The PDK used here is IHP SG13G2 with a modified .lib file: the timing, capacitance and power values were changed, while the .lef, .gds and wire RC files are unchanged. All results below are for the modified .lib, and differ from what the original PDK gives.

**src/rtl/rgbw_fade_ramp.sv**
```systemverilog
// RGBW fade ramp: moves four registered PWM duties toward latched targets
// in bounded steps, one step every (divider+1) clocks while any channel differs.
module rgbw_fade_ramp #(
  parameter int unsigned DIV_W = 16
) (
  input  logic             clk,
  input  logic             reset,
  input  logic [7:0]       tgt0,
  input  logic [7:0]       tgt1,
  input  logic [7:0]       tgt2,
  input  logic [7:0]       tgt3,
  input  logic             load,
  input  logic [DIV_W-1:0] step_div,
  input  logic [7:0]       step_size,
  output logic [7:0]       duty0,
  output logic [7:0]       duty1,
  output logic [7:0]       duty2,
  output logic [7:0]       duty3,
  output logic             busy,
  output logic             done
);

  localparam int unsigned NCH = 4;
  localparam int unsigned DW  = 8;

  logic [DW-1:0]    duty_q  [NCH];
  logic [DW-1:0]    tgt_q   [NCH];
  logic [DW-1:0]    tgt_in  [NCH];
  logic [DW-1:0]    stepped [NCH];
  logic [DW-1:0]    gap;
  logic [DIV_W-1:0] div_q;
  logic [DIV_W-1:0] presc_q;
  logic [DW-1:0]    step_q;
  logic             fin_q;
  logic             moving;
  logic             step_evt;
  logic             reach_all;
  logic             load_eq;

  assign tgt_in[0] = tgt0;
  assign tgt_in[1] = tgt1;
  assign tgt_in[2] = tgt2;
  assign tgt_in[3] = tgt3;

  assign duty0 = duty_q[0];
  assign duty1 = duty_q[1];
  assign duty2 = duty_q[2];
  assign duty3 = duty_q[3];

  // Next duty per channel if a step fires now; the step is clipped to the remaining gap.
  always_comb begin
    moving    = 1'b0;
    reach_all = 1'b1;
    load_eq   = 1'b1;
    gap       = '0;
    for (int i = 0; i < NCH; i++) begin
      stepped[i] = duty_q[i];
      gap        = '0;
      if (duty_q[i] != tgt_q[i]) moving = 1'b1;
      if (tgt_in[i] != duty_q[i]) load_eq = 1'b0;
      if (tgt_q[i] > duty_q[i]) begin
        gap        = tgt_q[i] - duty_q[i];
        stepped[i] = duty_q[i] + ((step_q < gap) ? step_q : gap);
      end else if (tgt_q[i] < duty_q[i]) begin
        gap        = duty_q[i] - tgt_q[i];
        stepped[i] = duty_q[i] - ((step_q < gap) ? step_q : gap);
      end
      if (stepped[i] != tgt_q[i]) reach_all = 1'b0;
    end
    step_evt = moving && (presc_q == div_q);
  end

  // fin_q marks the edge a fade completed (or an already-satisfied load); done follows one clock later.
  always_ff @(posedge clk) begin
    if (reset) begin
      for (int i = 0; i < NCH; i++) begin
        duty_q[i] <= '0;
        tgt_q[i]  <= '0;
      end
      div_q   <= '0;
      step_q  <= DW'(1);
      presc_q <= '0;
      busy    <= 1'b0;
      done    <= 1'b0;
      fin_q   <= 1'b0;
    end else begin
      done  <= fin_q;
      fin_q <= 1'b0;
      if (load) begin
        for (int i = 0; i < NCH; i++) tgt_q[i] <= tgt_in[i];
        div_q   <= step_div;
        step_q  <= (step_size == '0) ? DW'(1) : step_size;
        presc_q <= '0;
        fin_q   <= load_eq;
      end else if (moving) begin
        if (step_evt) begin
          for (int i = 0; i < NCH; i++) duty_q[i] <= stepped[i];
          presc_q <= '0;
          fin_q   <= reach_all;
          busy    <= ~reach_all;
        end else begin
          presc_q <= presc_q + DIV_W'(1);
          busy    <= 1'b1;
        end
      end else begin
        presc_q <= '0;
        busy    <= 1'b0;
      end
    end
  end

endmodule

```
**config.mk**
```make
export PLATFORM = ihp-sg13g2
export DESIGN_NAME = rgbw_fade_ramp
export DESIGN_NICKNAME = d
export VERILOG_FILES = /design/src/rtl/rgbw_fade_ramp.sv
export SDC_FILE = /design/constraint.sdc
export NUM_CORES = 1
export LEC_CHECK = 0
export ABC_AREA = 1
export BUFFER_PORTS_ARGS = -buffer_cell sg13g2_buf_2
export CAP_MARGIN = 20
export CORE_ASPECT_RATIO = 1.4
export CORE_MARGIN = 24
export CORE_UTILIZATION = 60
export CTS_BUF_LIST = sg13g2_buf_8
export DETAILED_ROUTE_END_ITERATION = 7
export LIB_FILES = /design/modified/sg13g2_stdcell_typ_1p20V_25C.lib
export PLACE_DENSITY_LB_ADDON = 0.25
export REMOVE_ABC_BUFFERS = 1
export SYNTH_ARGS = -nofsm -noshare
export SYNTH_HDL_FRONTEND = slang
export SYNTH_SLANG_ARGS = --single-unit
export TNS_END_PERCENT = 100
```
**constraint.sdc**
```tcl
create_clock -name clk -period 2.1 [get_ports clk]
set_input_delay 0.42 -clock clk [delete_from_list [all_inputs] [get_ports clk]]
set_output_delay 0.42 -clock clk [all_outputs]
set_load 0.01 [all_outputs]
```
**ihp-sg13g2_excerpts/config.mk**
```make
# Some lines of ihp-sg13g2/config.mk
# The design's config.mk overrides what is set with ?=.
export DONT_USE_CELLS += \
sg13g2_lgcp_1 \
sg13g2_sighold \
sg13g2_slgcp_1 \
sg13g2_dfrbp_2
export CORE_MARGIN ?= 17.5
export PLACE_DENSITY ?= 0.65
export MIN_ROUTING_LAYER    ?= Metal2
export MAX_ROUTING_LAYER    ?= Metal5
```
**ihp-sg13g2_excerpts/tech.lef**
```lef
# Some lines of ihp-sg13g2/lef/sg13g2_tech.lef
LAYER Metal1
  TYPE ROUTING ;
  DIRECTION HORIZONTAL ;
  PITCH 0.42 ;
  WIDTH 0.16 ;
END Metal1
LAYER Metal2
  TYPE ROUTING ;
  DIRECTION VERTICAL ;
  PITCH 0.48 ;
  WIDTH 0.20 ;
END Metal2
LAYER Metal3
  TYPE ROUTING ;
  DIRECTION HORIZONTAL ;
  PITCH 0.42 ;
  WIDTH 0.20 ;
END Metal3
LAYER Metal4
  TYPE ROUTING ;
  DIRECTION VERTICAL ;
  PITCH 0.48 ;
  WIDTH 0.20 ;
END Metal4
LAYER Metal5
  TYPE ROUTING ;
  DIRECTION HORIZONTAL ;
  PITCH 0.42 ;
  WIDTH 0.20 ;
END Metal5
# Some lines of ihp-sg13g2/lef/sg13g2_stdcell.lef
SITE CoreSite
  CLASS CORE ;
  SIZE 0.48 BY 3.78 ;
END CoreSite
```
**ihp-sg13g2_excerpts/setRC.tcl**
```tcl
# Some lines of ihp-sg13g2/setRC.tcl
# Resistance in kohm and capacitance in pF, per um of wire. Final timing uses extracted values instead.
set_layer_rc -layer Metal2 -resistance 2.53519E-03 -capacitance 1.69121E-04
set_layer_rc -layer Metal3 -resistance 1.54329E-03 -capacitance 1.82832E-04
set_layer_rc -layer Metal4 -resistance 6.31424E-04 -capacitance 1.66454E-04
set_layer_rc -layer Metal5 -resistance 6.84051E-04 -capacitance 8.57431E-05
set_wire_rc -signal -resistance 2.07259E-03 -capacitance 1.73072E-04
set_wire_rc -clock -resistance 2.48603E-03 -capacitance 1.44812E-04
```
**ihp-sg13g2_excerpts/modified/cells.lib**
```liberty
/* modified .lib (not the original values) */
/* An excerpt, not the whole library; the values are the modified ones that the flow read. Cells:
   for some kinds of gate, the type with the most total area after synthesis of the first run. Some
   cells of the worst setup path after synthesis of the first run are included. Some of that path's
   arcs have their delay table, with only the index points near the path's slews and loads. Of an
   arc's conditions, only those that set its delay on the path are kept. The other tables are
   samples, cut to their first index points. Everything else is left out. */
/* /design/modified/sg13g2_stdcell_typ_1p20V_25C.lib (modified) */
library (sg13g2_stdcell_typ_1p20V_25C) {
  delay_model : table_lookup;
  capacitive_load_unit (1,pf);
  leakage_power_unit : "1pW";
  time_unit : "1ns";
  voltage_unit : "1V";
  input_threshold_pct_fall : 50;
  input_threshold_pct_rise : 50;
  nom_voltage : 1.2;
  output_threshold_pct_fall : 50;
  output_threshold_pct_rise : 50;
  slew_lower_threshold_pct_fall : 20;
  slew_lower_threshold_pct_rise : 20;
  slew_upper_threshold_pct_fall : 80;
  slew_upper_threshold_pct_rise : 80;
  power_lut_template (POWER_7x7ds1) {
    variable_1 : input_transition_time;
    variable_2 : total_output_net_capacitance;
  }
  lu_table_template (TIMING_DELAY_7x7ds1) {
    variable_1 : input_net_transition;
    variable_2 : total_output_net_capacitance;
  }
  power_lut_template (passive_POWER_7x1ds1) {
    variable_1 : input_transition_time;
  }
  cell (sg13g2_a21oi_1) {
    area : 9.072;
    cell_leakage_power : 188.887;
    pin (Y) {
      direction : "output";
      function : "!((A1*A2)+B1)";
      timing () {
        related_pin : "A2";
        timing_sense : negative_unate;
        timing_type : combinational;
        cell_rise (TIMING_DELAY_7x7ds1) {
          index_1 ("0.0186, 0.0966");
          index_2 ("0.001, 0.0234");
          values ( \
            "0.0373629, 0.126787", \
            "0.0565247, 0.149353" \
          );
        }
      }
    }
    pin (A1) {
      direction : "input";
      capacitance : 0.00256183;
      rise_capacitance : 0.00253803;
      fall_capacitance : 0.00258563;
    }
    pin (A2) {
      direction : "input";
      capacitance : 0.00259207;
      rise_capacitance : 0.00263145;
      fall_capacitance : 0.00255269;
    }
    pin (B1) {
      direction : "input";
      capacitance : 0.00244655;
      rise_capacitance : 0.00250648;
      fall_capacitance : 0.00238662;
    }
  }
  cell (sg13g2_and2_1) {
    area : 9.072;
    cell_leakage_power : 268.34;
    pin (X) {
      direction : "output";
      function : "(A*B)";
      timing () {
        related_pin : "A";
        timing_sense : positive_unate;
        timing_type : combinational;
        cell_rise (TIMING_DELAY_7x7ds1) {
          index_1 ("0.0186, 0.0966");
          index_2 ("0.001, 0.0234, 0.039");
          values ( \
            "0.0430934, 0.0878033, 0.11621", \
            "0.0640167, 0.109359, 0.137717" \
          );
        }
      }
    }
    pin (A) {
      direction : "input";
      capacitance : 0.00244086;
      rise_capacitance : 0.0024426;
      fall_capacitance : 0.00243911;
    }
    pin (B) {
      direction : "input";
      capacitance : 0.00243468;
      rise_capacitance : 0.00248592;
      fall_capacitance : 0.00238343;
    }
  }
  cell (sg13g2_buf_1) {
    area : 7.2576;
    cell_leakage_power : 280.205;
    pin (X) {
      direction : "output";
      function : "A";
    }
    pin (A) {
      direction : "input";
      capacitance : 0.0028066;
      rise_capacitance : 0.00284299;
      fall_capacitance : 0.00277022;
    }
  }
  cell (sg13g2_buf_8) {
    area : 23.5872;
    pin (X) {
      direction : "output";
      function : "A";
      timing () {
        related_pin : "A";
        timing_sense : positive_unate;
        timing_type : combinational;
        cell_rise (TIMING_DELAY_7x7ds1) {
          index_1 ("0.0186, 0.0966");
          index_2 ("0.001, 0.1872, 0.312");
          values ( \
            "0.0329635, 0.0759395, 0.101821", \
            "0.0552703, 0.0989401, 0.124734" \
          );
        }
      }
    }
    pin (A) {
      direction : "input";
      capacitance : 0.0106216;
      rise_capacitance : 0.010799;
      fall_capacitance : 0.0104442;
    }
  }
  cell (sg13g2_dfrbpq_1) {
    area : 48.9888;
    cell_leakage_power : 1342.66;
    pin (Q) {
      direction : "output";
      function : "IQ";
      timing () {
        related_pin : "CLK";
        timing_sense : non_unate;
        timing_type : rising_edge;
        cell_rise (TIMING_DELAY_7x7ds1) {
          index_1 ("0.0186, 0.0966, 0.174");
          index_2 ("0.001, 0.0234, 0.039");
          values ( \
            "0.112545, 0.15952, 0.190708", \
            "0.139596, 0.186985, 0.218256", \
            "0.158077, 0.20538, 0.236643" \
          );
        }
      }
    }
    pin (CLK) {
      direction : "input";
      capacitance : 0.0025758;
      rise_capacitance : 0.0027615;
      fall_capacitance : 0.00235916;
      internal_power () {
        rise_power (passive_POWER_7x1ds1) {
          index_1 ("0.0186, 0.0966");
          values ( \
            "0.00740136, 0.00714254" \
          );
        }
      }
    }
    pin (D) {
      direction : "input";
      capacitance : 0.00132025;
      rise_capacitance : 0.00131086;
      fall_capacitance : 0.00132964;
    }
    pin (RESET_B) {
      direction : "input";
      capacitance : 0.00473059;
      rise_capacitance : 0.00473983;
      fall_capacitance : 0.00472289;
    }
    ff (IQ,IQN) {
      clear : "RESET_B'";
      clocked_on : "CLK";
      next_state : "D";
    }
  }
  cell (sg13g2_inv_1) {
    area : 5.4432;
    cell_leakage_power : 158.138;
    pin (Y) {
      direction : "output";
      function : "!(A)";
      timing () {
        related_pin : "A";
        timing_sense : negative_unate;
        timing_type : combinational;
        cell_fall (TIMING_DELAY_7x7ds1) {
          index_1 ("0.0186, 0.0966");
          index_2 ("0.001, 0.0234");
          values ( \
            "0.0133221, 0.0483393", \
            "0.0265884, 0.0789595" \
          );
        }
      }
    }
    pin (A) {
      direction : "input";
      capacitance : 0.00364166;
      rise_capacitance : 0.00370738;
      fall_capacitance : 0.00357595;
    }
  }
  cell (sg13g2_nand2_1) {
    area : 7.2576;
    cell_leakage_power : 175.49;
    pin (Y) {
      direction : "output";
      function : "!(A*B)";
      internal_power () {
        related_pin : "B";
        rise_power (POWER_7x7ds1) {
          index_1 ("0.0186, 0.0966");
          index_2 ("0.001, 0.0234");
          values ( \
            "0.00140025, 0.00150616", \
            "0.00129074, 0.00140844" \
          );
        }
      }
    }
    pin (A) {
      direction : "input";
      capacitance : 0.00334768;
      rise_capacitance : 0.00339606;
      fall_capacitance : 0.0032993;
    }
    pin (B) {
      direction : "input";
      capacitance : 0.00345462;
      rise_capacitance : 0.00359139;
      fall_capacitance : 0.00331783;
    }
  }
  cell (sg13g2_nand3_1) {
    area : 9.072;
    pin (Y) {
      direction : "output";
      function : "!(A*B*C)";
      timing () {
        related_pin : "A";
        timing_sense : negative_unate;
        timing_type : combinational;
        cell_fall (TIMING_DELAY_7x7ds1) {
          index_1 ("0.0186, 0.0966, 0.174");
          index_2 ("0.001, 0.0234");
          values ( \
            "0.0347044, 0.142392", \
            "0.0548423, 0.171494", \
            "0.0676502, 0.19934" \
          );
        }
      }
    }
    pin (A) {
      direction : "input";
      capacitance : 0.00334053;
      rise_capacitance : 0.00338226;
      fall_capacitance : 0.00329881;
    }
    pin (B) {
      direction : "input";
      capacitance : 0.00349101;
      rise_capacitance : 0.0036133;
      fall_capacitance : 0.00336872;
    }
    pin (C) {
      direction : "input";
      capacitance : 0.00345584;
      rise_capacitance : 0.00359629;
      fall_capacitance : 0.00331538;
    }
  }
  cell (sg13g2_nor2_1) {
    area : 7.2576;
    cell_leakage_power : 171.652;
    pin (Y) {
      direction : "output";
      function : "!(A+B)";
    }
    pin (A) {
      direction : "input";
      capacitance : 0.00270621;
      rise_capacitance : 0.00268084;
      fall_capacitance : 0.00273157;
    }
    pin (B) {
      direction : "input";
      capacitance : 0.00259796;
      rise_capacitance : 0.00266357;
      fall_capacitance : 0.00253235;
    }
  }
  cell (sg13g2_nor2b_1) {
    area : 9.072;
    pin (Y) {
      direction : "output";
      function : "!(A+!B_N)";
      timing () {
        related_pin : "A";
        timing_sense : negative_unate;
        timing_type : combinational;
        cell_rise (TIMING_DELAY_7x7ds1) {
          index_1 ("0.0186, 0.0966, 0.174");
          index_2 ("0.001, 0.0234");
          values ( \
            "0.0335559, 0.159684", \
            "0.0553414, 0.193192", \
            "0.0670855, 0.224962" \
          );
        }
      }
    }
    pin (A) {
      direction : "input";
      capacitance : 0.0026019;
      rise_capacitance : 0.00266767;
      fall_capacitance : 0.00253613;
    }
    pin (B_N) {
      direction : "input";
      capacitance : 0.00201668;
      rise_capacitance : 0.00204356;
      fall_capacitance : 0.00198981;
    }
  }
  cell (sg13g2_o21ai_1) {
    area : 9.072;
    cell_leakage_power : 263.411;
    pin (Y) {
      direction : "output";
      function : "!((A1+A2)*B1)";
      timing () {
        related_pin : "A2";
        timing_sense : negative_unate;
        timing_type : combinational;
        cell_rise (TIMING_DELAY_7x7ds1) {
          index_1 ("0.0186, 0.0966");
          index_2 ("0.001, 0.0234");
          values ( \
            "0.0380145, 0.140637", \
            "0.0571333, 0.163795" \
          );
        }
      }
    }
    pin (A1) {
      direction : "input";
      capacitance : 0.00438302;
      rise_capacitance : 0.00450343;
      fall_capacitance : 0.0042626;
    }
    pin (A2) {
      direction : "input";
      capacitance : 0.00434278;
      rise_capacitance : 0.0045858;
      fall_capacitance : 0.00409976;
    }
    pin (B1) {
      direction : "input";
      capacitance : 0.00417252;
      rise_capacitance : 0.00428951;
      fall_capacitance : 0.00405553;
    }
  }
  cell (sg13g2_or4_1) {
    area : 14.5152;
    cell_leakage_power : 203.539;
    pin (X) {
      direction : "output";
      function : "(A+B+C+D)";
      timing () {
        related_pin : "A";
        timing_sense : positive_unate;
        timing_type : combinational;
        cell_rise (TIMING_DELAY_7x7ds1) {
          index_1 ("0.0186, 0.0966");
          index_2 ("0.001, 0.0234, 0.039");
          values ( \
            "0.062146, 0.126216, 0.166866", \
            "0.10178, 0.165709, 0.206373" \
          );
        }
      }
    }
    pin (A) {
      direction : "input";
      capacitance : 0.00320893;
      rise_capacitance : 0.00322526;
      fall_capacitance : 0.0031926;
    }
    pin (B) {
      direction : "input";
      capacitance : 0.00309647;
      rise_capacitance : 0.00313999;
      fall_capacitance : 0.00305295;
    }
    pin (C) {
      direction : "input";
      capacitance : 0.00305584;
      rise_capacitance : 0.00311906;
      fall_capacitance : 0.00299264;
    }
    pin (D) {
      direction : "input";
      capacitance : 0.00295404;
      rise_capacitance : 0.00308335;
      fall_capacitance : 0.00282473;
    }
  }
  cell (sg13g2_tiehi) {
    area : 7.2576;
    cell_leakage_power : 76.0666;
    pin (L_HI) {
      direction : "output";
      function : "1";
    }
  }
  cell (sg13g2_xnor2_1) {
    area : 14.5152;
    cell_leakage_power : 459.65;
    pin (Y) {
      direction : "output";
      function : "!(A^B)";
      timing () {
        related_pin : "B";
        timing_sense : positive_unate;
        timing_type : combinational;
        when : "A";
        cell_fall (TIMING_DELAY_7x7ds1) {
          index_1 ("0.0186, 0.0966");
          index_2 ("0.001, 0.0234");
          values ( \
            "0.0517967, 0.117497", \
            "0.0748498, 0.142287" \
          );
        }
      }
      timing () {
        related_pin : "B";
        timing_sense : non_unate;
        timing_type : combinational;
        cell_fall (TIMING_DELAY_7x7ds1) {
          index_1 ("0.0186, 0.0966, 0.174");
          index_2 ("0.001, 0.0234, 0.039");
          values ( \
            "0.0300379, 0.0986738, 0.144777", \
            "0.048622, 0.124968, 0.171685", \
            "0.0599925, 0.147371, 0.196257" \
          );
        }
      }
      internal_power () {
        related_pin : "B";
        rise_power (POWER_7x7ds1) {
          index_1 ("0.0186, 0.0966, 0.174");
          index_2 ("0.001, 0.0234, 0.039");
          values ( \
            "0.00485234, 0.00483218, 0.00472209", \
            "0.00464666, 0.00474282, 0.00471945", \
            "0.00465006, 0.00475133, 0.00471778" \
          );
        }
      }
    }
    pin (A) {
      direction : "input";
      capacitance : 0.00517205;
      rise_capacitance : 0.00520258;
      fall_capacitance : 0.00514151;
    }
    pin (B) {
      direction : "input";
      capacitance : 0.00468125;
      rise_capacitance : 0.00470084;
      fall_capacitance : 0.00466165;
    }
  }
}
```
Results with the modified .lib:
; ---- Word level (Yosys, flattened, before mapping)
; Memory sizes are Yosys's and may differ from the RTL's.
; Cells that the tools add are included.
[word_totals]
register_bits = 43
output_inout_bits = 34
latchBits = 0
ram_bits = 64
elab_cells = 119
mem_bits_ro = 0
n_memories = 2
[op_classes]
order_cmp = 16
shift = 0
div_mod_pow = 0
eq_ne = 13
mul = 0
reduce_logical = 3
bitwise_logic = 10
mux = 52
n_addsub = 17
[mem_list]
columns = memory, depth, width, read_ports, rd_clocked_by_memory_dff, wr, line
row1 = duty_q, 4, 8, 4, 0, 4, 26  ; logic [DW-1:0] duty_q [NCH];
row2 = tgt_q, 4, 8, 4, 0, 4, 27  ; logic [DW-1:0] tgt_q [NCH];
[ops]
columns = op, count
row1 = 2-to-1 mux 8 bit, 25
row2 = < comparator 8 bit, 12
row3 = inequality test 8 bit, 12
row4 = subtractor 8 bit, 12
row5 = adder 8 bit, 4
row6 = > comparator 8 bit, 4
row7 = 2-to-1 mux 1 bit, 27
row8 = "adder 16 x 1 -> 16 bit, second input constant", 1
row9 = equality test 16 bit, 1
row10 = zero test 8 bit, 1
row11 = bitwise OR 1 bit, 8
row12 = OR reduction 4 bit, 1
row13 = inverter 1 bit, 2
row14 = logical AND 1 bit, 1

; ---- Depth between registers and ports, before layout
; Gate-level depths: netlist of the first run.
[logic_depth]
word_depth = 14
depth_mapped = 34
depth_no_buf = 32

; ---- Worst setup path after synthesis of the first run
; No wires, ideal clock.
[synth_path]
path_kind = register to register
from = memory duty_q[3][3]
to = register busy
path_slack_ns = 0.215
t_required_ns = 2.018
arrival_ns = 1.803
n_path_buf = 3
stages_incl_launch_ff = 30
cell_sequence = dfrbpq_1 buf_8 xnor2_1 nand2_2 o21ai_1 nand2_1 a21oi_2 xnor2_1 a21oi_1 nand2_2 a21oi_2 buf_4 buf_8 nand2b_1 o21ai_1 xnor2_1 nand2_1 a21oi_1 a21oi_2 xnor2_1 nor2b_1 nand3_1 nor2_2 nand3_1 nor3_2 nand3_1 nor3_2 nand4_1 a21oi_2 inv_1
[synth_rtl]
columns = item, line
row1 = start: declaration, 26
row2 = end signal: assignment, 100  ; busy <= ~reach_all;
row3 = end: declaration, 19  ; output logic busy,

; ---- Use of the excerpt's cells after synthesis of the first run
[synth_cells_by_type]
columns = lib_cell, count, area_um2
row1 = dfrbpq_1, 107, 5241.8
row2 = xnor2_1, 177, 2569.2
row3 = nand2_1, 308, 2235.3
row4 = a21oi_1, 196, 1778.1
row5 = o21ai_1, 166, 1506.0
row6 = inv_1, 249, 1355.4
row7 = nor2_1, 182, 1320.9
row8 = buf_1, 49, 355.6
row9 = buf_8, 14, 330.2
row10 = nand3_1, 31, 281.2
row11 = and2_1, 29, 263.1
row12 = nor2b_1, 10, 90.7
row13 = or4_1, 1, 14.5
row14 = tiehi, 1, 7.3
row15 = types not in the excerpt (22), 334, 3903.1
row16 = total, 1854, 21252.4

; ---- Slew, load and delay along the worst setup path after synthesis of the first run
; No wires, ideal clock.
[synth_launch]
path_kind = register to register
launch_clk_at_ns = 0.0000
[synth_arcs]
columns = lib_cell, arc, edge_in_out, input_slew_ns, fanout, load_cap_pF, arc_delay_ns, out_arrival_ns
row1 = dfrbpq_1, CLK to Q, rise to rise, 0.0000, 2, 0.0208, 0.1475, 0.1475
row2 = buf_8, A to X, rise to rise, 0.0671, 7, 0.0250, 0.0524, 0.2000
row3 = xnor2_1, B to Y, rise to rise, 0.0166, 5, 0.0229, 0.1271, 0.3271
row4 = nand2_2, B to Y, rise to fall, 0.1558, 3, 0.0106, 0.0745, 0.4016
row5 = o21ai_1, A2 to Y, fall to rise, 0.0480, 2, 0.0081, 0.0782, 0.4798
row6 = nand2_1, A to Y, rise to fall, 0.0770, 1, 0.0050, 0.0525, 0.5323
row7 = a21oi_2, A1 to Y, fall to rise, 0.0402, 2, 0.0072, 0.0463, 0.5786
row8 = xnor2_1, B to Y, rise to fall, 0.0396, 3, 0.0077, 0.0561, 0.6347
row9 = a21oi_1, A2 to Y, fall to rise, 0.0475, 1, 0.0069, 0.0684, 0.7030
row10 = nand2_2, B to Y, rise to fall, 0.0582, 2, 0.0083, 0.0494, 0.7525
row11 = a21oi_2, A1 to Y, fall to rise, 0.0320, 1, 0.0048, 0.0396, 0.7921
row12 = buf_4, A to X, rise to rise, 0.0342, 7, 0.0434, 0.0672, 0.8593
row13 = [6 not listed], -, -, -, -, -, -, -
row14 = a21oi_2, B1 to Y, rise to fall, 0.0464, 3, 0.0121, 0.0287, 1.1877
row15 = xnor2_1, B to Y, fall to fall, 0.0379, 1, 0.0025, 0.0620, 1.2497
row16 = nor2b_1, A to Y, fall to rise, 0.0270, 1, 0.0034, 0.0495, 1.2992
row17 = nand3_1, A to Y, rise to fall, 0.0460, 1, 0.0049, 0.0609, 1.3600
row18 = nor2_2, B to Y, fall to rise, 0.0562, 1, 0.0034, 0.0464, 1.4065
row19 = nand3_1, A to Y, rise to fall, 0.0374, 1, 0.0048, 0.0582, 1.4647
row20 = nor3_2, C to Y, fall to rise, 0.0529, 1, 0.0034, 0.0641, 1.5288
row21 = nand3_1, A to Y, rise to fall, 0.0601, 1, 0.0048, 0.0645, 1.5933
row22 = nor3_2, C to Y, fall to rise, 0.0558, 1, 0.0034, 0.0648, 1.6581
row23 = nand4_1, A to Y, rise to fall, 0.0605, 1, 0.0050, 0.0820, 1.7401
row24 = a21oi_2, A1 to Y, fall to rise, 0.0771, 1, 0.0037, 0.0473, 1.7874
row25 = inv_1, A to Y, rise to fall, 0.0297, 1, 0.0013, 0.0158, 1.8031
[synth_path_end]
arrival_ns = 1.8031
t_required_ns = 2.0181
path_slack_ns = 0.2150

Results with the modified .lib:
==> results of run 1 <==
## cell families (layout without fill, tap and decap cells)
logic type / after synthesis / after routing / share of synthesized area, %
buffers and inverters: 382 / 757 / 13.3
xor gates and xnor gates: 197 / 197 / 13.5
and+or+nand+nor: 698 / 698 / 26.5
other: 1 / 107 / 0.0341
DFF: 107 / 107 / 24.7
AOI/OAI and AO/OA: 469 / 469 / 22.1
## area by class of cell
type	count	area [um2]	area share [%]
Clock buffer	17	401	1.58
Clock inverter	5	27.2	0.107
Inverter	281	1640	6.48
Multi-Input combinational cell	1364	13600	53.5
Sequential cell	107	5270	20.8
Tie cell	107	777	3.06
Timing Repair Buffer	454	3660	14.4
## critical path: cells and delay by family, from the launching register on
kind	cells	cell delay, ps
AO/OA/AOI/OAI	8	450
XOR/XNOR	2	170
AND/OR/NAND/NOR	8	430
buffers and inverters	22	960
flip-flops	1	140
## power by group
| group | internal [mW] | total (mW) | switching (mW) |
|---|---|---|---|
| combinational | 1.07 | 3.17 | 2.10 |
| sequential | 1.92 | 1.97 | 0.0571 |
| clock | 0.543 | 1.13 | 0.586 |
| total | 3.53 | 6.27 | 2.74 |
## registers in the layout, summed over array words and instances, names as in the netlist
signal   count
busy         1
div_q       16
presc_q     16
tgt_q       32
fin_q        1
done         1
duty_q      32
step_q       8
## final timing paths
check | slack [ps] | from | end
min | 200 | fin_q | done
max reg2reg | -150 | tgt_q[0][4] | duty_q[0][4]
max | -150 | tgt_q[0][4] | duty_q[0][4]
min reg2reg | 200 | fin_q | done
## layout by cell type (no fill, tap or decap), drive strengths merged, types with 32 or more instances in the layout
master and n:
nand2b 32, buf 471, nor2 205, a22oi 40, inv 286, dfrbpq 107
xnor2 177, a21oi 259, o21ai 166, tiehi 107, nand2 338
## per-layer routing
metal   global-route usage [%]  vias to the layer above  routed length, um
Metal5                  0.0314                        -                110
Metal3                    17.7                     1108              21600
Metal2                    35.5                     6282              28100
Metal4                    2.65                       29               9610
Metal1                       -                     6816                  -
## per-stage QoR
step	area [um2]	instances	TNS [ps]	setup slack [ps]	util, %
detailed placement	23500	2190	-190	-104	67.4
floorplan	20800	1859	-10480	-351	-
finish	25400	2335	-391	-151	72.8
global placement	23500	2190	-105	-60.6	67.4
global route	25400	2335	-922	-293	72.8
CTS	24300	2253	0	1.75	69.9
## what timing repair did
action                                  in CTS  in global routing
setup buffers                               41                 83
endpoints found under the setup margin       2                  3
resized for setup                           32                 98
pin swaps                                   39                 89
==> qor_table.md, run 1 <==
| Quantity | Reported | Unit |
|:---|:---|:---|
| Maximum clock frequency | 0.444 | GHz |
| Tapcells | 0 | - |
| Hold Crit Class | reg2reg | - |
| Pins over their fanout limit | 1 | - |
| Worst Hold Margin | 201 | ps |
| Antenna diode count | 0 | - |
| Arrival @ worst endpoint | 2310 | ps |
| Total power draw | 6.27 | mW |
| Largest stage delay, worst path | 140 | ps |
| Startpoint types | flop | - |
| Power density over the cells | 247 | nW/um2 |
| Total detailed-routing wirelength | 59.5 | mm |
| Clock sinks | 107 | - |
| Final ANT Viol Nets | 0 | - |
| Dominant cell type by count on the critical path | sg13g2_buf_1 | - |
| Number of placement rows | 58 | - |
| Post-DR vias/cell | 6.10 | - |
| Global-route wire length before repair | 85.4 | mm |
| Most frequent cell after synthesis | sg13g2_nand2_1 | - |
| Number of antenna violations at the first check in global routing | 0 | - |
| DRC | 0 | - |
| Part of the Yosys area used for sequential elements | 24.7 | % |
| Post-synthesis cell count | 1,854 | - |
| Share of the synthesized area in the top cell type | 24.7 | % |
| Synth-to-Final Area Change | 19.3 | % |
| Standard cell core area | 34,800 | um2 |
| Routed length per instance | 25.5 | um |
| Grt ovf | 0 | - |
| Number of fill cells in the layout | 1,766 | - |
| Finish-stage setup viols | 3 | - |
| Count of final max-slew check failures | 0 | - |
| Share of post-route cells with drive strength above 1 | 18.2 | % |
| Worst hold path cell count | 1 | - |
| Ys Warns | 1 | - |
| Tightest slew margin relative to the limit | 85.0 | % |
| Post-route fraction of the period consumed by the critical path | 107 | % |
| Die X-Extent | 207 | um |
| Maximum clock skew at final layout | 6.87 | ps |
| Data required time of the critical path | 2160 | ps |
| Clock insertion delay at the later pin of the skew report | 150 | ps |
| Violations in the final reports | fanout limit, setup timing | - |
| I/O pin total | 93 | - |
| Final min period | 2250 | ps |
| Post-synth design cell area | 21,300 | um2 |
| Final HPWL DP | 47.7 | mm |
| DR iter-0 viols | 1,424 | - |
| R2R cell count | 40 | - |
| Leading register cell type out of synthesis | sg13g2_dfrbpq_1 | - |
| Setup repair after global routing missed its margin | yes | - |
| Per-instance average area after synthesis | 11.5 | um2 |
| Gpl congestion | 0.615 | - |
| Total number of vias | 14,235 | - |
| Clock transition at the registers of the reported paths | 20 | ps |
| Via count of the first global-routing pass | 12,501 | - |
| Drt first pass iters | 5 | - |
| Area leader, netlist | sg13g2_dfrbpq_1 | - |
| Number of hold violations in the final report | 0 | - |
| Commonest cells in the synthesized netlist | sg13g2_nand2_1 (308), sg13g2_inv_1 (249), sg13g2_a21oi_1 (196) | - |
| Buffers on Ports | 92 | - |
| Clock root cell | sg13g2_buf_8 | - |
| CTS tree | built | - |
| Static leakage power | 1260 | nW |
| Synth cell types | 36 | - |
| Total of max-cap violations | 0 | - |
| Number of levels in the clock H-tree | 4 | - |
| Highest fanout seen on the critical path | 7 | - |
| Flip-flop and latch count after synthesis | 107 | - |
| Crit. End Element | flop | - |
| Maximum vdd drop | 11.3 | mV |
| Status | complete, but fails checks | - |
| Inserted Clock Buffers | 17 | - |
| Cts-stage hold buffer count | 0 | - |
| Combined global-route utilization of all metal layers | 13.4 | % |
| Critical-path cell with the highest stage delay | sg13g2_dfrbpq_1 | - |
| Maximum number of pins on one net before global-route repair | 17 | - |
| Final layout net count | 2,391 | - |
| Least-Margin Pin Slew | 377 | ps |
| Initial core utilization | 61.0 | % |
| Maximum root-to-sink buffer count | 2 | - |
| Area of the die | 56,100 | um2 |
| Category of the most critical setup path | reg2reg | - |
| Synth top area cells | sg13g2_dfrbpq_1 (25%), sg13g2_xnor2_1 (12%), sg13g2_nand2_1 (11%) | - |
| Die Ht | 271 | um |
| Post-route worst setup slack | -151 | ps |
No activity file was read; power rests on OpenSTA's default activity.
==> inputs of run 2 (changes only) <==
--- a/config.mk
+++ b/config.mk
@@ -15,7 +15,6 @@
 export DETAILED_ROUTE_END_ITERATION = 7
 export LIB_FILES = /design/modified/sg13g2_stdcell_typ_1p20V_25C.lib
 export PLACE_DENSITY_LB_ADDON = 0.25
-export REMOVE_ABC_BUFFERS = 1
 export SYNTH_ARGS = -nofsm -noshare
 export SYNTH_HDL_FRONTEND = slang
 export SYNTH_SLANG_ARGS = --single-unit
==> constraint.sdc (replaced) <==
create_clock -name clk -period 2.4 [get_ports clk]
set_input_delay 0.48 -clock clk [delete_from_list [all_inputs] [get_ports clk]]
set_output_delay 0.48 -clock clk [all_outputs]
set_load 0.01 [all_outputs]
Results with the modified .lib:
==> run 2 against run 1 <==
Compared with the run above:
- the run ends with fanout limit unresolved
- power fell by 20%
- core utilization decreased by 5.8 points
- register-to-register slack gained 310 ps
- critical path depth fell by 10
- setup slack better by 310 ps
- clock-buffer cell count unchanged
- highest routed layer unchanged
==> qor_table.md, run 2 (synthesis gave the netlist of run 1 again) <==
| Quantity | Reported | Unit |
|:---|:---|:---|
| Status | complete, but fails checks | - |
| Violations in the final reports | fanout limit | - |
| Clock transition at the registers of the reported paths | 20 | ps |
| Most frequent cells in the layout | sg13g2_nand2_1 (306), sg13g2_inv_1 (254), sg13g2_a21oi_1 (188) | - |
| Tapcells | 0 | - |
| Post-route fraction of the period consumed by the critical path | 93.4 | % |
| Critical-path cell with the highest stage delay | sg13g2_dfrbpq_1 | - |
| Setup repair after global routing missed its margin | yes | - |
| CTS tree | built | - |
| Synth-to-Final Area Change | 9.76 | % |
| Combined global-route utilization of all metal layers | 12.9 | % |
| Arrival @ worst endpoint | 2300 | ps |
| Metal2 wire length | 26.8 | mm |
| Die Ht | 271 | um |
| Maximum vdd drop | 6.36 | mV |
| Maximum clock skew at final layout | 6.18 | ps |
| Final layout net count | 2,169 | - |
| Finish-stage setup viols | 0 | - |
| Count of final max-slew check failures | 0 | - |
| Global-route wire length before repair | 81.5 | mm |
| Worst setup timing slack at the placement stage | 6.00 | ps |
| Pins over their fanout limit | 1 | - |
| Maximum clock frequency | 0.446 | GHz |
| Initial core utilization | 61.0 | % |
| Cts-stage hold buffer count | 0 | - |
| Standard cell core area | 34,800 | um2 |
| Antenna diode count | 0 | - |
| Largest registers ranked by flip-flop count | duty_q (32), tgt_q (32) | - |
| Final ANT Viol Nets | 0 | - |
| Total length of routed Metal4 wires | 7.60 | mm |
| Total of max-cap violations | 0 | - |
| Clock sinks | 107 | - |
| Final HPWL DP | 46.1 | mm |
| Via count of the first global-routing pass | 11,711 | - |
| Startpoint types | flop | - |
| Inserted Clock Buffers | 17 | - |
| Gpl congestion | 0.582 | - |
| Final min period | 2240 | ps |
| Post-DR vias/cell | 6.17 | - |
| Post-route worst setup slack | 157 | ps |
| Data required time of the critical path | 2450 | ps |
| Crit. End Element | flop | - |
| Power density over the cells | 215 | nW/um2 |
| Highest fanout seen on the critical path | 6 | - |
| Largest stage delay, worst path | 150 | ps |
| Drt first pass iters | 5 | - |
| CP delay by family, top | simple AND/OR/NAND/NOR gates | - |
| Tightest slew margin relative to the limit | 83.2 | % |
| Layout Cells excl Fill | 2,113 | - |
| Total detailed-routing wirelength | 55.4 | mm |
| Maximum root-to-sink buffer count | 2 | - |
| Utilization after layout | 67.0 | % |
| CP bufs+invs | 3 | - |
| Static leakage power | 1340 | nW |
| Number of antenna violations at the first check in global routing | 0 | - |
| Share of post-route cells with drive strength above 1 | 15.5 | % |
| Number of levels in the clock H-tree | 4 | - |
| Number of placement rows | 58 | - |
| Routed length per instance | 26.2 | um |
| Most common library cell in the layout ignoring fill and taps | sg13g2_nand2_1 | - |
| Clock root cell | sg13g2_buf_8 | - |
| DR iter-0 viols | 1,282 | - |
| Clock insertion delay at the later pin of the skew report | 140 | ps |
| Total number of vias | 13,038 | - |
| DRC | 0 | - |
| Least-Margin Pin Slew | 420 | ps |
| Hold Crit Class | reg2reg | - |
| Number of hold violations in the final report | 0 | - |
| Die X-Extent | 207 | um |
| Maximum number of pins on one net before global-route repair | 17 | - |
| Buffers on Ports | 92 | - |
| Area of the die | 56,100 | um2 |
| Metal3 wirelength from detailed routing | 20.7 | mm |
| Grt ovf | 0 | - |
| I/O pin total | 93 | - |
| Category of the most critical setup path | reg2reg | - |
| Cell Count Post-Placement | 2,044 | - |
| Dominant cell type by count on the critical path | sg13g2_nand2_1 | - |
-- run 2: cell count changes in the layout (fill, tap and decap cells not counted), moves of 11 or more --
cell | previous run | this run
sg13g2_nor2_2 | 46 | 35
sg13g2_a21oi_1 | 158 | 188
sg13g2_nand2_1 | 285 | 306
sg13g2_nor2_1 | 159 | 170
sg13g2_nand2_2 | 53 | 32
sg13g2_a21oi_2 | 101 | 71
sg13g2_buf_1 | 308 | 114
sg13g2_buf_2 | 135 | 114
-- run 2: worst register-to-register path, delay by kind of cell (launching register included) --
kind	cells	stage delay, ps
flip-flops	1	150
buffers and inverters	3	160
AO/OA/AOI/OAI	3	250
AND/OR/NAND/NOR	20	1220
XOR/XNOR	4	360
-- run 2: worst paths after layout --
kind | start | depth (start not counted) | slack (ps) | endpoint
setup reg to reg | tgt_q[0][4] | 30 | 160 | fin_q
hold reg to reg | fin_q | 1 | 200 | done
hold / removal | fin_q | 1 | 200 | done
setup / recovery | tgt_q[0][4] | 30 | 160 | fin_q
-- run 2: report_power, final --
part	switching, mW	internal [mW]
registers	0.0588	1.68
logic	1.61	0.703
clock network	0.476	0.475
total	2.15	2.85
-- run 2: metrics by stage --
step | setup TNS (ps) | power, mW | hold slack (ps) | cell area, um2
floorplan | 0 | 3.36 | 172 | 22000
global placement | 0 | 3.80 | 193 | 22300
detailed placement | 0 | 3.86 | 192 | 22300
CTS | 0 | 4.82 | 189 | 22800
global route | -65.3 | 5.31 | 194 | 23300
finish | 0 | 5.01 | 196 | 23300
-- run 2: final cells by class --
class,count,area [um2]
clock buffer,17,401
timing repair buffer,232,1940
multi-input combinational,1364,13300
fill,1934,11500
tie,107,777
inverter,281,1630
clock inverter,5,27.2
sequential,107,5270
-- run 2: layer usage --
metal,part of all wire (%),vias up,global-route usage (%)
Metal5,0.44,-,0.119
Metal4,14,27,2.17
Metal3,37,815,17.1
Metal2,48,5813,34.1
Metal1,-,6383,-
-- run 2: timing repair --
item	in CTS	in global routing
endpoints found under the setup margin	2	2
setup buffers	0	47
resized for setup	1	43
pin swaps	0	36
cloned	0	0
==> inputs of run 3 (changes only) <==
--- a/config.mk
+++ b/config.mk
@@ -14,6 +14,7 @@
 export CTS_BUF_LIST = sg13g2_buf_8
 export DETAILED_ROUTE_END_ITERATION = 7
 export LIB_FILES = /design/modified/sg13g2_stdcell_typ_1p20V_25C.lib
+export MAX_ROUTING_LAYER = Metal4
 export PLACE_DENSITY_LB_ADDON = 0.25
 export SYNTH_ARGS = -nofsm -noshare
 export SYNTH_HDL_FRONTEND = slang
Results with the modified .lib:
==> run 3 against run 2 <==
Compared with the run above:
- fmax shrank 0.31%
- critical endpoint is now busy
- hold slack improved by 1.2 ps
- power is essentially flat
- sequential share of layout area about the same
- sequential cell count unchanged
- largest power group unchanged
- the flow still finishes with violations (fanout limit)
==> qor_table.md, run 3 (synthesis gave the netlist of run 1 again) <==
| Quantity | Reported | Unit |
|:---|:---|:---|
| Status | complete, but fails checks | - |
| Violations in the final reports | fanout limit | - |
| Tightest slew margin relative to the limit | 83.0 | % |
| Maximum clock skew at final layout | 5.78 | ps |
| Die Ht | 271 | um |
| Largest registers ranked by flip-flop count | duty_q (32), tgt_q (32) | - |
| Final layout net count | 2,170 | - |
| Static leakage power | 1340 | nW |
| Maximum number of pins on one net before global-route repair | 17 | - |
| Standard cell core area | 34,800 | um2 |
| Number of levels in the clock H-tree | 4 | - |
| Inserted Clock Buffers | 17 | - |
| Tapcells | 0 | - |
| Number of fill cells in the layout | 1,938 | - |
| Arrival @ worst endpoint | 2310 | ps |
| Post-DR vias/cell | 6.18 | - |
| Final min period | 2250 | ps |
| Final std cell area, no fill | 23,300 | um2 |
| Highest fanout seen on the critical path | 8 | - |
| Pins over their fanout limit | 1 | - |
| Sequential group share of total power | 34.7 | % |
| Crit. End Element | flop | - |
| Logic pwr share | 46.4 | % |
| Startpoint of the most critical register-to-register path | duty_q[3][3] | - |
| Count of final max-slew check failures | 0 | - |
| I/O pin total | 93 | - |
| Final HPWL DP | 46.1 | mm |
| Global-route wire length before repair | 81.7 | mm |
| Setup repair after global routing missed its margin | yes | - |
| Largest stage delay, worst path | 180 | ps |
| Clock insertion delay at the later pin of the skew report | 140 | ps |
| Total detailed-routing wirelength | 55.3 | mm |
| Antenna diode count | 0 | - |
| Clock transition at the registers of the reported paths | 20 | ps |
| Post-route fraction of the period consumed by the critical path | 93.7 | % |
| Via count of the first global-routing pass | 11,742 | - |
| Total number of vias | 13,054 | - |
| Share of total power consumed by net switching | 43.0 | % |
| Number of placement rows | 58 | - |
| Finish-stage setup viols | 0 | - |
| Total of max-cap violations | 0 | - |
| Most frequent cells in the layout | sg13g2_nand2_1 (306), sg13g2_inv_1 (254), sg13g2_a21oi_1 (188) | - |
| Most common library cell in the layout ignoring fill and taps | sg13g2_nand2_1 | - |
| Grt ovf | 0 | - |
| Routed length per instance | 26.2 | um |
| R2R cell count | 27 | - |
| Maximum clock frequency | 0.445 | GHz |
| Maximum root-to-sink buffer count | 2 | - |
| Category of the most critical setup path | reg2reg | - |
| Dominant cell type by count on the critical path | sg13g2_a21oi_2 | - |
| Utilization after layout | 67.0 | % |
| Fin Setup TNS | 0 | ps |
| Worst reg2reg setup slack | 150 | ps |
| Startpoint types | flop | - |
| Drt first pass iters | 5 | - |
| Clock sinks | 107 | - |
| Share of post-route cells with drive strength above 1 | 15.5 | % |
| CTS tree | built | - |
| Hold Crit Class | reg2reg | - |
| Data required time of the critical path | 2460 | ps |
| Combined global-route utilization of all metal layers | 17.8 | % |
| Cts-stage hold buffer count | 0 | - |
| Endpoint of the worst hold-timing path | done | - |
| Area of the die | 56,100 | um2 |
| Reported net switching power | 2.15 | mW |
| Placement Cell Area | 22,300 | um2 |
| Share of total power in the clock network | 18.9 | % |
| Gpl congestion | 0.728 | - |
| Number of antenna violations at the first check in global routing | 0 | - |
| Least-Margin Pin Slew | 427 | ps |
| Clock root cell | sg13g2_buf_8 | - |
| DR iter-0 viols | 1,278 | - |
| Final ANT Viol Nets | 0 | - |
| Design internal power | 2.86 | mW |
| Power density over the cells | 215 | nW/um2 |
| Worst hold path cell count | 1 | - |
| Min-delay src | fin_q | - |
| End of the worst register-to-register path | busy | - |
| Critical-path cell with the highest stage delay | sg13g2_dfrbpq_2 | - |
| DRC | 0 | - |
| Initial core utilization | 61.0 | % |
| Maximum vdd drop | 6.69 | mV |
| Synth-to-Final Area Change | 9.80 | % |
| Die X-Extent | 207 | um |
| Number of hold violations in the final report | 0 | - |
| Buffers on Ports | 92 | - |
==> run 3: cell types whose count changed in the layout (fill, tap and decap cells not counted) <==
cell,before,now
sg13g2_buf_2,114,115
==> run 3: worst max path at each step <==
| stage | startpoint | end | slack (ps) | cells past startpoint |
|---|---|---|---|---|
| floorplan | duty_q[3][3] | busy | 510 | 29 |
| global placement | duty_q[1][4] | busy | 90 | 26 |
| detailed placement | duty_q[1][4] | busy | 6 | 26 |
| CTS | duty_q[3][0] | busy | 60 | 26 |
| global route | tgt_q[3][2] | busy | -30 | 28 |
| finish | duty_q[3][3] | busy | 150 | 27 |
==> run 3: what timing repair did <==
item / in CTS / in global routing
setup endpoints to repair: 2 / 2
resized for setup: 1 / 43
pin swaps: 0 / 36
setup buffers: 0 / 48
==> run 3: worst max-delay path, delay by kind of cell, from the launching register on <==
kind            cells  cell delay [ps]
compound gates      9              640
xor+xnor            4              380
buf+inv             5              240
flops               1              180
simple gates        9              700
==> run 3: layer usage <==
metal | GRT usage [%] | part of all wire, % | wire length [um] | vias up
Metal4 | 2.29 | 14 | 7510 | 0
Metal2 | 34.1 | 49 | 26900 | 5848
Metal5 | - | 0 | 0 | -
Metal3 | 17.2 | 38 | 20900 | 820
Metal1 | - | - | - | 6386
==> run 3: stage by stage <==
stage          setup slack (ps)  hold slack (ps)  instances  power [mW]
2_1_floorplan               515              172       1960        3.36
3_3_place_gp               86.4              193       2044        3.80
3_5_place_dp               6.00              192       2044        3.86
4_1_cts                    60.0              189       2066        4.82
5_1_grt                   -33.1              194       2114        5.31
6_report                    151              197       2114        5.01
==> run 3: layout make-up <==
| cell class | instances | area [um2] | area share [%] |
|---|---|---|---|
| Inverter | 281 | 1630 | 6.99 |
| Multi-Input combinational cell | 1364 | 13300 | 56.9 |
| Timing Repair Buffer | 233 | 1950 | 8.34 |
| Clock inverter | 5 | 27.2 | 0.117 |
| Sequential cell | 107 | 5270 | 22.6 |
| Tie cell | 107 | 777 | 3.33 |
| Clock buffer | 17 | 401 | 1.72 |
==> run 3: power by group through the flow <==
stage	sequential [mW]	combinational, mW	clock, mW
floorplan	1.71	1.65	0
global placement	1.74	2.06	0
detailed placement	1.74	2.11	0
CTS	1.73	2.13	0.957
global route	1.74	2.55	1.02
finish	1.74	2.33	0.948
